<file path="src/rtl/ctrl_pkg.sv">
`default_nettype none
// ============================================================================
// Module   : ctrl_pkg
// Purpose  : Shared definitions for the 16-bit RISC control unit: opcode
//            numbering (matches the ALU), sequencer state encoding,
//            instruction field positions and opcode class masks.
// Ports    : none (package)
// Revision : 1.0 - initial release
// ============================================================================
package ctrl_pkg;

  // Opcode numbering shared with the ALU
  localparam logic [3:0] OP_ADD   = 4'd0;
  localparam logic [3:0] OP_SUB   = 4'd1;
  localparam logic [3:0] OP_OR    = 4'd2;
  localparam logic [3:0] OP_AND   = 4'd3;
  localparam logic [3:0] OP_XOR   = 4'd4;
  localparam logic [3:0] OP_NOT   = 4'd5;
  localparam logic [3:0] OP_RDMEM = 4'd6;
  localparam logic [3:0] OP_WRMEM = 4'd7;
  localparam logic [3:0] OP_LOAD  = 4'd8;
  localparam logic [3:0] OP_CMP   = 4'd9;
  localparam logic [3:0] OP_SHL   = 4'd10;
  localparam logic [3:0] OP_SHR   = 4'd11;
  localparam logic [3:0] OP_JMPA  = 4'd12;
  localparam logic [3:0] OP_JMPR  = 4'd13;

  typedef enum logic [2:0] {
    ST_FETCH     = 3'd0,
    ST_DECODE    = 3'd1,
    ST_REGREAD   = 3'd2,
    ST_EXECUTE   = 3'd3,
    ST_MEM       = 3'd4,
    ST_WRITEBACK = 3'd5
  } state_t;

  // Instruction field bit positions
  localparam int OPC_MSB   = 15;
  localparam int OPC_LSB   = 12;
  localparam int ALUOP_MSB = 15;
  localparam int ALUOP_LSB = 11;
  localparam int RD_MSB    = 10;
  localparam int RD_LSB    = 8;
  localparam int RA_MSB    = 7;
  localparam int RA_LSB    = 5;
  localparam int RB_MSB    = 4;
  localparam int RB_LSB    = 2;
  localparam int IMM_MSB   = 7;
  localparam int IMM_LSB   = 0;

  // Opcode class masks, one bit per opcode value
  localparam logic [15:0] WB_MASK      = 16'h0F7F; // opcodes 0-6, 8-11
  localparam logic [15:0] BRANCH_MASK  = 16'h3000; // JMPA, JMPR
  localparam logic [15:0] MEM_MASK     = 16'h00C0; // Rdmem, Wrmem
  localparam logic [15:0] ILLEGAL_MASK = 16'hC000; // 14, 15

endpackage
`default_nettype wire

</file>
<file path="src/rtl/control_unit_if.sv">
`default_nettype none
// ============================================================================
// Module   : control_unit_if
// Purpose  : Handshake/bus bundle between the control unit and its
//            environment (instruction memory, data memory, ALU, regfile).
// Modports : master - control unit side (drives o_* signals)
//            slave  - environment side (drives i_* signals)
// Revision : 1.0 - initial release
// ============================================================================
interface control_unit_if;
  logic [15:0] i_instr;
  logic        i_fetch_ack;
  logic        i_mem_ack;
  logic        i_shldBranch;
  logic        o_fetch_req;
  logic        o_en_decode;
  logic        o_en_regread;
  logic        o_en_alu;
  logic        o_en_regwrite;
  logic [4:0]  o_aluop;
  logic [7:0]  o_imm;
  logic [2:0]  o_selD;
  logic [2:0]  o_selA;
  logic [2:0]  o_selB;
  logic        o_mem_req;
  logic        o_mem_we;
  logic        o_wb_sel;
  logic        o_pc_load;
  logic        o_illegal;
  logic        o_mem_err;

  modport master (
    input  i_instr, i_fetch_ack, i_mem_ack, i_shldBranch,
    output o_fetch_req, o_en_decode, o_en_regread, o_en_alu, o_en_regwrite,
           o_aluop, o_imm, o_selD, o_selA, o_selB, o_mem_req, o_mem_we,
           o_wb_sel, o_pc_load, o_illegal, o_mem_err
  );

  modport slave (
    output i_instr, i_fetch_ack, i_mem_ack, i_shldBranch,
    input  o_fetch_req, o_en_decode, o_en_regread, o_en_alu, o_en_regwrite,
           o_aluop, o_imm, o_selD, o_selA, o_selB, o_mem_req, o_mem_we,
           o_wb_sel, o_pc_load, o_illegal, o_mem_err
  );
endinterface
`default_nettype wire

</file>
<file path="src/rtl/instr_decoder.sv">
`default_nettype none
// ============================================================================
// Module   : instr_decoder
// Purpose  : Combinational field extraction and opcode classification.
// Ports    : instr      - 16-bit instruction word
//            aluop/imm/sel_d/sel_a/sel_b - extracted fields
//            is_mem, is_write, is_branch, writes_reg, illegal - class flags
// Revision : 1.0 - initial release
// ============================================================================
module instr_decoder
  import ctrl_pkg::*;
(
  input  logic [15:0] instr,
  output logic [4:0]  aluop,
  output logic [7:0]  imm,
  output logic [2:0]  sel_d,
  output logic [2:0]  sel_a,
  output logic [2:0]  sel_b,
  output logic        is_mem,
  output logic        is_write,
  output logic        is_branch,
  output logic        writes_reg,
  output logic        illegal
);
  logic [3:0] opcode;

  assign opcode     = instr[OPC_MSB:OPC_LSB];
  assign aluop      = instr[ALUOP_MSB:ALUOP_LSB];
  assign imm        = instr[IMM_MSB:IMM_LSB];
  assign sel_d      = instr[RD_MSB:RD_LSB];
  assign sel_a      = instr[RA_MSB:RA_LSB];
  assign sel_b      = instr[RB_MSB:RB_LSB];
  assign is_mem     = MEM_MASK[opcode];
  assign is_write   = (opcode == OP_WRMEM);
  assign is_branch  = BRANCH_MASK[opcode];
  assign writes_reg = WB_MASK[opcode];
  assign illegal    = ILLEGAL_MASK[opcode];
endmodule
`default_nettype wire

</file>
<file path="src/rtl/control_unit.sv">
`default_nettype none
// ============================================================================
// Module   : control_unit
// Purpose  : Multi-cycle sequencer for the 16-bit RISC core. Walks one
//            instruction at a time through FETCH, DECODE, REGREAD, EXECUTE,
//            optional MEM and WRITEBACK, driving registered stage enables.
// Ports    : i_clk   - clock, rising edge
//            i_rst_n - asynchronous active-low reset
//            bus     - control_unit_if.master (fetch/mem handshakes, ALU
//                      controls, register selects, status strobes)
// Revision : 1.0 - initial release
// ============================================================================
module control_unit
  import ctrl_pkg::*;
#(
  parameter int unsigned MEM_TIMEOUT = 15
) (
  input  logic           i_clk,
  input  logic           i_rst_n,
  control_unit_if.master bus
);
  localparam logic [7:0] CNT_LAST = 8'(MEM_TIMEOUT - 1);

  state_t      state, next_state;
  logic [15:0] instr_q;
  logic [7:0]  mem_cnt;
  logic        timeout;

  logic [15:0] cur_instr;
  logic [4:0]  d_aluop;
  logic [7:0]  d_imm;
  logic [2:0]  d_sel_d, d_sel_a, d_sel_b;
  logic        d_is_mem, d_is_write, d_is_branch, d_writes_reg, d_illegal;

  logic        fetch_req, en_decode, en_regread, en_alu, en_regwrite;
  logic [4:0]  aluop;
  logic [7:0]  imm;
  logic [2:0]  sel_d, sel_a, sel_b;
  logic        mem_req, mem_we, wb_sel, pc_load, illegal, mem_err;

  // In FETCH the decoder looks at the incoming word so fields and the
  // illegal strobe can be registered on the ack edge; afterwards it
  // classifies the latched word.
  assign cur_instr = (state == ST_FETCH) ? bus.i_instr : instr_q;

  instr_decoder u_dec (
    .instr      (cur_instr),
    .aluop      (d_aluop),
    .imm        (d_imm),
    .sel_d      (d_sel_d),
    .sel_a      (d_sel_a),
    .sel_b      (d_sel_b),
    .is_mem     (d_is_mem),
    .is_write   (d_is_write),
    .is_branch  (d_is_branch),
    .writes_reg (d_writes_reg),
    .illegal    (d_illegal)
  );

  always_comb begin
    next_state = state;
    timeout    = 1'b0;
    case (state)
      ST_FETCH:     if (bus.i_fetch_ack) next_state = ST_DECODE;
      ST_DECODE:    next_state = d_illegal ? ST_FETCH : ST_REGREAD;
      ST_REGREAD:   next_state = ST_EXECUTE;
      ST_EXECUTE:   next_state = d_is_mem ? ST_MEM : ST_WRITEBACK;
      ST_MEM: begin
        // An ack on the final counted cycle wins over the timeout
        if (bus.i_mem_ack) begin
          next_state = ST_WRITEBACK;
        end else if (mem_cnt == CNT_LAST) begin
          next_state = ST_FETCH;
          timeout    = 1'b1;
        end
      end
      ST_WRITEBACK: next_state = ST_FETCH;
      default:      next_state = ST_FETCH;
    endcase
  end

  always_ff @(posedge i_clk or negedge i_rst_n) begin
    if (!i_rst_n) begin
      state       <= ST_FETCH;
      instr_q     <= '0;
      mem_cnt     <= '0;
      fetch_req   <= 1'b0;
      en_decode   <= 1'b0;
      en_regread  <= 1'b0;
      en_alu      <= 1'b0;
      en_regwrite <= 1'b0;
      aluop       <= '0;
      imm         <= '0;
      sel_d       <= '0;
      sel_a       <= '0;
      sel_b       <= '0;
      mem_req     <= 1'b0;
      mem_we      <= 1'b0;
      wb_sel      <= 1'b0;
      pc_load     <= 1'b0;
      illegal     <= 1'b0;
      mem_err     <= 1'b0;
    end else begin
      state       <= next_state;
      mem_cnt     <= (state == ST_MEM && next_state == ST_MEM) ? mem_cnt + 8'd1 : 8'd0;
      fetch_req   <= (next_state == ST_FETCH);
      en_decode   <= (next_state == ST_DECODE);
      en_regread  <= (next_state == ST_REGREAD);
      en_alu      <= (next_state == ST_EXECUTE);
      mem_req     <= (next_state == ST_MEM);
      mem_we      <= (next_state == ST_MEM) && d_is_write;
      en_regwrite <= (next_state == ST_WRITEBACK) && d_writes_reg;
      wb_sel      <= (next_state == ST_WRITEBACK) && d_is_mem && !d_is_write;
      // Branch flag is only meaningful on the edge that ends EXECUTE
      pc_load     <= (state == ST_EXECUTE) && (next_state == ST_WRITEBACK) &&
                     d_is_branch && bus.i_shldBranch;
      illegal     <= (state == ST_FETCH) && (next_state == ST_DECODE) && d_illegal;
      mem_err     <= timeout;
      if (state == ST_FETCH && bus.i_fetch_ack) begin
        instr_q <= bus.i_instr;
        aluop   <= d_aluop;
        imm     <= d_imm;
        sel_d   <= d_sel_d;
        sel_a   <= d_sel_a;
        sel_b   <= d_sel_b;
      end
    end
  end

  assign bus.o_fetch_req   = fetch_req;
  assign bus.o_en_decode   = en_decode;
  assign bus.o_en_regread  = en_regread;
  assign bus.o_en_alu      = en_alu;
  assign bus.o_en_regwrite = en_regwrite;
  assign bus.o_aluop       = aluop;
  assign bus.o_imm         = imm;
  assign bus.o_selD        = sel_d;
  assign bus.o_selA        = sel_a;
  assign bus.o_selB        = sel_b;
  assign bus.o_mem_req     = mem_req;
  assign bus.o_mem_we      = mem_we;
  assign bus.o_wb_sel      = wb_sel;
  assign bus.o_pc_load     = pc_load;
  assign bus.o_illegal     = illegal;
  assign bus.o_mem_err     = mem_err;
endmodule
`default_nettype wire

</file>
<file path="src/flat_wrapper.sv">
// flat-port wrapper written by rule: the top's interface ports become plain ports
module control_unit_flat import ctrl_pkg::*;
#(
  parameter int unsigned MEM_TIMEOUT = 15
)
  (i_clk, i_rst_n, bus_i_instr, bus_i_fetch_ack, bus_i_mem_ack, bus_i_shldBranch, bus_o_fetch_req, bus_o_en_decode, bus_o_en_regread, bus_o_en_alu, bus_o_en_regwrite, bus_o_aluop, bus_o_imm, bus_o_selD, bus_o_selA, bus_o_selB, bus_o_mem_req, bus_o_mem_we, bus_o_wb_sel, bus_o_pc_load, bus_o_illegal, bus_o_mem_err);
  control_unit_if bus_i ();
  input  logic i_clk;
  input  logic i_rst_n;
  input wire logic [$bits(bus_i.i_instr)-1:0] bus_i_instr;
  input wire logic [$bits(bus_i.i_fetch_ack)-1:0] bus_i_fetch_ack;
  input wire logic [$bits(bus_i.i_mem_ack)-1:0] bus_i_mem_ack;
  input wire logic [$bits(bus_i.i_shldBranch)-1:0] bus_i_shldBranch;
  output wire logic [$bits(bus_i.o_fetch_req)-1:0] bus_o_fetch_req;
  output wire logic [$bits(bus_i.o_en_decode)-1:0] bus_o_en_decode;
  output wire logic [$bits(bus_i.o_en_regread)-1:0] bus_o_en_regread;
  output wire logic [$bits(bus_i.o_en_alu)-1:0] bus_o_en_alu;
  output wire logic [$bits(bus_i.o_en_regwrite)-1:0] bus_o_en_regwrite;
  output wire logic [$bits(bus_i.o_aluop)-1:0] bus_o_aluop;
  output wire logic [$bits(bus_i.o_imm)-1:0] bus_o_imm;
  output wire logic [$bits(bus_i.o_selD)-1:0] bus_o_selD;
  output wire logic [$bits(bus_i.o_selA)-1:0] bus_o_selA;
  output wire logic [$bits(bus_i.o_selB)-1:0] bus_o_selB;
  output wire logic [$bits(bus_i.o_mem_req)-1:0] bus_o_mem_req;
  output wire logic [$bits(bus_i.o_mem_we)-1:0] bus_o_mem_we;
  output wire logic [$bits(bus_i.o_wb_sel)-1:0] bus_o_wb_sel;
  output wire logic [$bits(bus_i.o_pc_load)-1:0] bus_o_pc_load;
  output wire logic [$bits(bus_i.o_illegal)-1:0] bus_o_illegal;
  output wire logic [$bits(bus_i.o_mem_err)-1:0] bus_o_mem_err;
  assign bus_i.i_instr = bus_i_instr;
  assign bus_i.i_fetch_ack = bus_i_fetch_ack;
  assign bus_i.i_mem_ack = bus_i_mem_ack;
  assign bus_i.i_shldBranch = bus_i_shldBranch;
  assign bus_o_fetch_req = bus_i.o_fetch_req;
  assign bus_o_en_decode = bus_i.o_en_decode;
  assign bus_o_en_regread = bus_i.o_en_regread;
  assign bus_o_en_alu = bus_i.o_en_alu;
  assign bus_o_en_regwrite = bus_i.o_en_regwrite;
  assign bus_o_aluop = bus_i.o_aluop;
  assign bus_o_imm = bus_i.o_imm;
  assign bus_o_selD = bus_i.o_selD;
  assign bus_o_selA = bus_i.o_selA;
  assign bus_o_selB = bus_i.o_selB;
  assign bus_o_mem_req = bus_i.o_mem_req;
  assign bus_o_mem_we = bus_i.o_mem_we;
  assign bus_o_wb_sel = bus_i.o_wb_sel;
  assign bus_o_pc_load = bus_i.o_pc_load;
  assign bus_o_illegal = bus_i.o_illegal;
  assign bus_o_mem_err = bus_i.o_mem_err;
  control_unit #(.MEM_TIMEOUT(MEM_TIMEOUT)) u_core (.i_clk(i_clk), .i_rst_n(i_rst_n), .bus(bus_i));
endmodule
</file>
<file path="config.mk">
export PLATFORM = asap7
export DESIGN_NAME = control_unit_flat
export DESIGN_NICKNAME = d
export VERILOG_FILES = /design/src/rtl/ctrl_pkg.sv /design/src/rtl/control_unit_if.sv /design/src/rtl/instr_decoder.sv /design/src/rtl/control_unit.sv /design/src/flat_wrapper.sv
export SDC_FILE = /design/constraint.sdc
export NUM_CORES = 1
export LEC_CHECK = 0
export CELL_PAD_IN_SITES_DETAIL_PLACEMENT = 1
export CELL_PAD_IN_SITES_GLOBAL_PLACEMENT = 1
export CORE_ASPECT_RATIO = 0.6
export CORE_MARGIN = 1.5
export CORE_UTILIZATION = 31
export CORNER = BC
export DETAILED_ROUTE_END_ITERATION = 8
export DONT_BUFFER_PORTS = 1
export GPL_ROUTABILITY_DRIVEN = 1
export GPL_TIMING_DRIVEN = 0
export PLACE_DENSITY_LB_ADDON = 0.05
export SLEW_MARGIN = 20
export SYNTH_ARGS = -nofsm -noshare
export SYNTH_HDL_FRONTEND = slang
export SYNTH_SLANG_ARGS = --single-unit
export TNS_END_PERCENT = 100
</file>
<file path="constraint.sdc">
# times in ps, capacitances in fF
create_clock -name i_clk -period 348 [get_ports i_clk]
set_clock_uncertainty 5 [all_clocks]
set_input_delay 69.6 -clock i_clk [delete_from_list [all_inputs] [get_ports i_clk]]
set_output_delay 69.6 -clock i_clk [all_outputs]
set_load 3 [all_outputs]
</file>
* After elaboration in Yosys (flattened, before gate mapping)
Memories as Yosys holds them, arrays and structs flattened.
Cells that the tools add are included.
** Storage, ports and cells
- Memories kept :: 4
- Bits of input ports :: 21
- Memory bits (read-only) :: 64
- Word-level logic and storage cells :: 65
- Flip-flop bits (word level) :: 60
** Cells by class
- Multiplexer cells :: 15
- Order comparisons :: 1
- Reduce and logical (&&, ||, !) cells :: 14
- Equality and inequality tests :: 11
- Add/sub/neg operators :: 1
** Memory list
- (name not given) :: depth 16, bits a word 1, read ports 1, clocked after Yosys merged registers in 0, wr ports 0, RTL line instr_decoder.sv:37 : assign illegal = ILLEGAL_MASK[opcode];
- (name not given) :: depth 16, bits a word 1, read ports 1, clocked after Yosys merged registers in 0, wr ports 0, RTL line instr_decoder.sv:36 : assign writes_reg = WB_MASK[opcode];
- (name not given) :: depth 16, bits a word 1, read ports 1, clocked after Yosys merged registers in 0, wr ports 0, RTL line instr_decoder.sv:35 : assign is_branch = BRANCH_MASK[opcode];
- (name not given) :: depth 16, bits a word 1, read ports 1, clocked after Yosys merged registers in 0, wr ports 0, RTL line instr_decoder.sv:33 : assign is_mem = MEM_MASK[opcode];
** Operators with widths (count)
- two-way mux 16 bit :: 1
- case mux 3 bit (5 select lines) :: 1
- equality test 3 x 2 -> 1 bit, second input constant :: 4
- logical AND 1 bit :: 11
- equality test 3 bit, second input constant :: 3
- two-way mux 3 bit :: 3
- adder 8 x 1 -> 8 bit, second input constant :: 1
- equality test 8 x 4 -> 1 bit, second input constant :: 1
- two-way mux 1 bit :: 8
- two-way mux 8 bit :: 1
- equality test 3 x 1 -> 1 bit, second input constant :: 2
- logical NOT 3 bit :: 2
- less-than comparator 4 x 5 -> 1 bit, second input constant :: 1
- equality test 4 x 3 -> 1 bit, second input constant :: 1
- two-way mux 2 bit :: 1
- logical NOT 1 bit :: 1

* Longest topological paths before layout
Gate-level depths: netlist of run 1.
- Depth after elaboration :: 10
- Depth in mapped cells :: 7
- Mapped depth without buffers :: 5

* Modules after synthesis
A second synthesis of run 1 with hierarchy kept.
** Unflattened totals
- Cell total of the unflattened synthesis :: 306
- Area, all modules :: 42.924 µm²
** Modules (own cells, without submodules)
- control_unit :: area each 40.664 µm², cells an instance 276, times used 1, sequential area each 22.745 µm²
- instr_decoder :: area each 2.260 µm², cells an instance 30, times used 1, sequential area each 0.000 µm²

* Least setup slack after synthesis of run 1
OpenSTA, ideal clock, no wires.
- Path kind :: flip-flop to flip-flop
- From :: reg u_core.mem_cnt[0]
- To :: reg u_core.mem_cnt[7]
- Data arrival time :: 172.7 ps
- Stages on the path, launching flop included :: 6
- Slack :: 155.4 ps
- Period minus slack after synthesis :: 192.6 ps
- Path buffers :: 1
- Path through :: DFFASRHQNx1 -> BUFx2 -> OR5x1 -> OR3x1 -> XOR2x2 -> AND4x2
** On the way
- Cells in the longest elaborated chain, start to end :: 7
- Elaborated cells between the ends (all ways) :: 8
** RTL lines
- from (decl) :: RTL line control_unit.sv:26 : logic [7:0] mem_cnt;
- from (signal assigned) :: RTL line control_unit.sv:105 : mem_cnt <= (state == ST_MEM && next_state == ST_MEM) ? mem_cnt + 8'd1 : 8'd0;
- equality test 8 x 4 -> 1 bit :: RTL line control_unit.sv:72 : end else if (mem_cnt == CNT_LAST) begin
- two-way mux 3 bit :: RTL line control_unit.sv:72
- two-way mux 3 bit :: RTL line control_unit.sv:70 : if (bus.i_mem_ack) begin
- case mux 3 bit (5 select lines) :: RTL line control_unit.sv:63 : case (state)
- equality test 3 bit :: RTL line control_unit.sv:105
- logical AND 1 bit :: RTL line control_unit.sv:105
- two-way mux 8 bit (*) :: RTL line control_unit.sv:105
Every way passes the cells marked *; elsewhere a longest branch is shown, timed or not.
A chain may end at the register's enable or synchronous reset.

* Worst setup path after layout of run 1
- From :: reg u_core.sel_a[0], in the netlist u_core.bus.o_selA[0]
- To :: out bus_o_selA[0]
** RTL lines
- from (decl) :: RTL line control_unit.sv:38 : logic [2:0] sel_d, sel_a, sel_b;
- from (signal assigned) :: RTL line control_unit.sv:124 : sel_a <= d_sel_a;
- to (decl) :: RTL line flat_wrapper.sv:22 : output wire logic [$bits(bus_i.o_selA)-1:0] bus_o_selA;
No word-level cell between the ends.

==> flow_metrics.py, run 1 <==
metrics = {
    "cts": {
        "tritoncts": "done",
        "h-tree-depth": 2,
        "clkLatencyLatePin_ps": 43,
        "clk_path_buf_depth": 2,
        "clk_pin_slew_ps": 19,
        "post-cts-setup-buffers": 0,
        "cts-buffers-inserted": 5,
        "clock-sinks": 42,
        "clock_tree.root_cell": "BUFx4",
    },
    "cells_and_area": {
        "fill_cells": 522,
        "layout-drive-gt1-share_pct": 22.1,
        "regArea_um2": 15.9,
        "multi_input_area_um2": 10.4,
        "utilization_pct": 37.2,
        "layout_common_cells": "42 x DFFASRHQNx1, 42 x TIEHIx1, 36 x INVx1",
        "antenna_cells": 0,
        "layoutNonFillerInstCount": 303,
        "fin_nets": 269,
        "syn_to_final_growth_pct": 15.4,
    },
    "logic_synthesis": {
        "synth_area_um2": 29.6,
        "synth_comb_area_leader": "simple AND/OR/NAND/NOR gates",
        "synth_fa_ha_area_share_pct": 0,
        "synth_ff_type": "DFFASRHQNx1",
        "synthArstFlopShare_pct": 100,
        "synth-compound-area-share_pct": 11.5,
        "synth_cells": 198,
        "ys_ff_latch": 42,
        "yosysWarnings": 1,
        "synthDistinctLibCells": 29,
        "avgSynthCellArea_um2": 0.149,
        "synth-simple-area-share_pct": 20.9,
        "synth_xor_area_share_pct": 2.71,
        "synth.yosys.seq_area_share_pct": 53.8,
    },
    "sta": {
        "period_minus_slack_ps": 207,
        "relSlewSlack_pct": 87.6,
        "worst_slew_pin_slew_ps": 39.7,
        "fin_setup_tns_ps": 0,
        "max_freq_mhz": 4820,
        "maxSlewViolCount": 0,
        "rsz0062_at_grt": "no",
        "post-route-period-util_pct": 59.6,
        "setup_viol": 0,
        "hold_violations": 0,
    },
    "placement": {
        "hpwl_um": 459,
        "dpl.cell_count": 293,
        "io_buffers": 0,
        "gp_congestion": 0.513,
    },
    "status": {
        "outcome": "complete, no violations",
    },
    "detailed_routing": {
        "firstDrtPassIters": 4,
        "drc_errors": 0,
        "ant_nets": 0,
        "drt_iter0_markers": 51,
        "drt_wl_total_um": 604,
        "vias": 1816,
        "viasPerCell": 5.99,
        "post_drt_wl_per_cell_um": 1.99,
    },
    "critical_path": {
        "r2r_setup_slack_ps": 148,
        "r2r_start": "u_core.mem_cnt[0]",
        "endpoint_kind": "output pin",
        "path_cells": "INVx1 > BUFx2",
        "cp_slowest_stage_delay_ps": 49,
        "critical_path.top_delay_family": "flip-flops",
        "cp_data_arrival_time_ps": 133,
        "crit_fanout": 2,
        "path_class": "reg -> out",
        "startpoint": "u_core.bus.o_selA[0]",
        "slowest_stage": "DFFASRHQNx1",
        "start_kind": "flop",
        "critPathBufInv": 2,
        "worstPathRequired_ps": 273,
        "reg2reg_depth": 5,
        "rr_endpoint": "u_core.mem_cnt[7]",
    },
    "floorplanning": {
        "num_rows": 27,
        "core_um2": 91.7,
        "dieArea_um2": 165,
        "fp.dieH_um": 10.6,
        "start_util_pct": 32.3,
        "io-pin-count": 54,
        "chipWidth_um": 15.6,
    },
    "pwr": {
        "ir_worst_vdd_mv": 3.70,
        "power_density_nw_per_um2": 22100,
        "finalPower_uw": 754,
        "p_leak_nw": 14.5,
    },
    "global_route": {
        "grt_pass1_vias": 1696,
        "grt_busiest_layer": "M2",
        "grt_pass1_wl_um": 934,
        "grt_use_total_pct": 4.60,
        "gr-usage-m4_pct": 2.70,
        "grt-ovfl-total": 0,
        "grtUsagem3_pct": 6.27,
        "grt_max_degree": 43,
        "grtUsagem2_pct": 11.9,
    },
    "run": {
        "maxCapViolCount": 0,
    },
    "min_path": {
        "hp-class": "in -> async",
    },
}
[worst max-delay path by stage]
stage / slack [ps] / end / depth (start not counted)
finish: 141 / bus_o_selA[0] / 2
global placement: 150 / u_core.mem_cnt[7] / 5
CTS: 140 / bus_o_selB[0] / 2
detailed placement: 149 / u_core.mem_cnt[7] / 5
global route: 135 / bus_o_selA[0] / 2
floorplan: 155 / u_core.mem_cnt[7] / 5
[worst reg2reg max path: stages, from the launching register on]
cell and delay (ps):
DFFASRHQNx1 39, BUFx2 22, OR5x1 44, OR3x1 27
XOR2x2 26, AND4x2 25
[registers in the layout, summed over array words and instances, names as in the netlist]
register,count
u_core.bus.o_aluop,5
u_core.bus.o_en_alu,1
u_core.bus.o_en_decode,1
u_core.bus.o_en_regread,1
u_core.bus.o_en_regwrite,1
u_core.bus.o_fetch_req,1
u_core.bus.o_illegal,1
u_core.bus.o_imm,4
u_core.bus.o_mem_err,1
u_core.bus.o_mem_req,1
u_core.bus.o_mem_we,1
u_core.bus.o_pc_load,1
u_core.bus.o_selA,2
u_core.bus.o_selB,2
u_core.bus.o_selD,3
u_core.bus.o_wb_sel,1
u_core.instr_q,4
u_core.mem_cnt,8
u_core.state,3
[cells by family (layout without fill, tap and decap cells)]
logic type	after synthesis	count (layout)
buffers and inverters	57	67
AO/OA/AOI/OAI	31	31
other	1	42
XOR/XNOR	5	5
AND/OR/NAND/NOR	62	62
flip-flops	42	42
[metrics by stage]
step | hold slack (ps) | worst slack (ps) | area [um2]
finish | 2.32 | 141 | 34.1
global placement | 33.1 | 150 | 33.0
CTS | 1.55 | 140 | 34.0
floorplan | 31.9 | 155 | 31.4
detailed placement | 33.1 | 149 | 33.0
global route | 0.265 | 135 | 34.1
[final cells by class]
| cell class | instances | share of cell area (%) |
|---|---|---|
| multi-input combinational | 98 | 30.5 |
| tap | 54 | 4.61 |
| tie | 42 | 5.38 |
| sequential | 42 | 46.6 |
| inverter | 39 | 5.21 |
| buffer | 18 | 4.23 |
| timing repair buffer | 2 | 0.427 |
| clock buffer | 8 | 3.03 |
[cell usage after synthesis (all sizes together) (4+ instances only)]
cell       instances  area, um2
BUF               18       1.44
OAI21             17       1.98
OR3                4      0.350
OR2                5      0.437
INV               39       1.78
AND4              13       1.40
AND3              12       1.08
AO21               6      0.525
NAND2             17       1.55
OA21               4      0.408
XOR2               5      0.802
DFFASRHQN         42       15.9
[repair_timing]
| action | CTS | global route |
|---|---|---|
| resized for setup | 0 | 0 |
| hold buffers | 0 | 2 |
| hold endpoints to repair | 0 | 6 |
[metal layers]
layer	routed length (um)	vias to the layer above	share of wire, %
M4	55	34	9.1
M2	296	1014	49
M1	-	682	-
M5	41	0	6.8
M7	0	-	0
M6	0	0	0
M3	210	86	35
[power breakdown]
part / internal [mW] / switching, mW
Sequential: 0.242 / 0.0371
Clock: 0.0730 / 0.0587
Combinational: 0.119 / 0.224
Total: 0.434 / 0.320
Note: power is estimated with default switching activity, not from simulation.
==> inputs of run 2 (changes only) <==
clock period = 201 ps   (was 348 ps; I/O delays follow)
==> run 2 against run 1 <==
  * Sequential share of layout area is 1.9 points lower
  * Global-route usage is 0.12 points higher
  * Total power is 76% higher
==> flow_metrics.py, run 2 (same netlist as run 1, synthesis figures left out) <==
metrics = {
    "pwr": {
        "clkPwrFrac_pct": 17.1,
        "p_leak_nw": 15.7,
        "power_density_nw_per_um2": 37400,
        "pwr-share-seq_pct": 36.4,
        "switching_share_pct": 42.3,
        "p_switching_uw": 563,
        "finalPower_mw": 1.33,
        "p_comb_share_pct": 46.5,
        "p_int_uw": 767,
        "ir_worst_vdd_mv": 6.45,
    },
    "critical_path": {
        "path_depth": 5,
        "critPathBufInv": 1,
        "slowest_stage": "DFFASRHQNx1",
        "crit_fanout": 7,
        "path_class": "reg -> reg",
        "reg2reg_depth": 5,
        "r2r_setup_slack_ps": 6,
        "cp_data_arrival_time_ps": 219,
        "rr_endpoint": "u_core.mem_cnt[7]",
        "path_cells": "BUFx2 > OR5x1 > OR3x1 > XOR2x2 > AND4x2",
        "r2r_start": "u_core.mem_cnt[0]",
        "startpoint": "u_core.mem_cnt[0]",
        "start_kind": "flop",
        "endpoint_kind": "flop",
        "worstPathRequired_ps": 225,
        "cp_slowest_stage_delay_ps": 39,
        "critical_path.top_delay_family": "simple AND/OR/NAND/NOR gates",
    },
    "detailed_routing": {
        "post_drt_wl_per_cell_um": 1.90,
        "vias": 1887,
        "wl_m3_um": 222,
        "firstDrtPassIters": 3,
        "wl_m2_um": 303,
        "drt_wl_total_um": 613,
        "viasPerCell": 5.86,
        "ant_nets": 0,
        "drc_errors": 0,
        "wl_m4_um": 51,
        "drt_iter0_markers": 73,
    },
    "min_path": {
        "whs_endpoint": "u_core.bus.o_en_regwrite",
        "min_from": "bus_i_mem_ack",
        "hp-class": "in -> reg",
        "min_path_cells": 3,
    },
    "placement": {
        "gp_congestion": 0.513,
        "io_buffers": 0,
        "hpwl_um": 459,
    },
    "floorplanning": {
        "start_util_pct": 32.3,
        "fp.dieH_um": 10.6,
        "io-pin-count": 54,
        "dieArea_um2": 165,
        "chipWidth_um": 15.6,
        "core_um2": 91.7,
        "num_rows": 27,
    },
    "global_route": {
        "grt_pass1_vias": 1779,
        "grt_use_total_pct": 4.72,
        "grt-ovfl-total": 0,
        "grt_max_degree": 43,
        "grt_pass1_wl_um": 962,
    },
    "cts": {
        "clk_pin_slew_ps": 18,
        "cts-buffers-inserted": 5,
        "ctsResizeCount": 0,
        "clk_path_buf_depth": 2,
        "h-tree-depth": 2,
        "clkLatencyLatePin_ps": 43,
        "clock-sinks": 42,
        "tritoncts": "done",
        "clock_tree.root_cell": "BUFx4",
    },
    "cells_and_area": {
        "fin_nets": 288,
        "layout_common_cells": "42 x DFFASRHQNx1, 42 x TIEHIx1, 36 x INVx1",
        "syn_to_final_growth_pct": 20.3,
        "antenna_cells": 0,
        "registers.top_by_ff_count": "u_core.mem_cnt",
        "largest_register_ffs": 8,
        "layout-drive-gt1-share_pct": 27.6,
    },
    "sta": {
        "max_freq_mhz": 5120,
        "fin_setup_tns_ps": 0,
        "setup_viol": 0,
        "period_minus_slack_ps": 195,
        "post-route-period-util_pct": 97.1,
        "worst_slew_pin_slew_ps": 137,
        "rsz0062_at_grt": "no",
        "maxSlewViolCount": 0,
        "hold_violations": 0,
        "relSlewSlack_pct": 57.1,
    },
    "status": {
        "outcome": "complete, no violations",
    },
    "run": {
        "maxCapViolCount": 0,
    },
}
[run 2: per-stage QoR]
step                instance area, um2  utilization [%]  hold slack [ps]  std cells  worst slack [ps]
finish                            35.6             38.8             2.72        322              5.77
global route                      35.6             38.8             1.02        322            0.0624
CTS                               35.1             38.2           0.0103        316              2.01
detailed placement                33.0             35.9             19.5        293              2.06
global placement                  33.0             35.9             19.4        293              2.52
floorplan                         31.4                -             18.3        239              8.42
[run 2: how the worst max path moves through the flow]
stage / endpoint
after floorplan: u_core.mem_cnt[7]
after global placement: u_core.mem_cnt[7]
after detailed placement: u_core.mem_cnt[7]
after CTS: u_core.mem_cnt[7]
after global routing: u_core.mem_cnt[7]
final: u_core.mem_cnt[7]
[run 2: what timing repair did]
item                                   in CTS  in global routing
setup endpoints to repair                   1                 10
hold buffers                               15                  1
setup buffers                               0                  5
pin swaps                                   1                  1
endpoints found under the hold margin      58                  1
cloned                                      0                  0
[run 2: per-layer routing]
layer | part of all wire, % | global-route usage (%)
M4 | 8.3 | 2.68
M6 | 0 | 0
M2 | 49 | 12.1
M5 | 5.7 | 1.85
M7 | 0 | 0
M3 | 36 | 6.85
[run 2: worst register-to-register path: stages (launching register included)]
cell and delay, ps:
DFFASRHQNx1 39, BUFx2 22, OR5x1 38, OR3x1 27
XOR2x2 26, AND4x2 25
[run 2: layout make-up]
class / instances / area (um2)
fill: 536 / 56.1
sequential: 42 / 15.9
multi-input combinational: 98 / 10.4
tie: 42 / 1.84
inverter: 39 / 1.78
timing repair buffer: 21 / 1.60
tap: 54 / 1.57
buffer: 18 / 1.44
clock buffer: 8 / 1.04
[run 2: power by group through the flow]
stage / Sequential [mW] / Combinational [mW] / Clock (mW)
3_5_place_dp: 0.493 / 0.601 / 0
3_3_place_gp: 0.492 / 0.602 / 0
5_1_grt: 0.491 / 0.656 / 0.242
2_1_floorplan: 0.486 / 0.541 / 0
4_1_cts: 0.485 / 0.617 / 0.234
6_report: 0.484 / 0.619 / 0.228
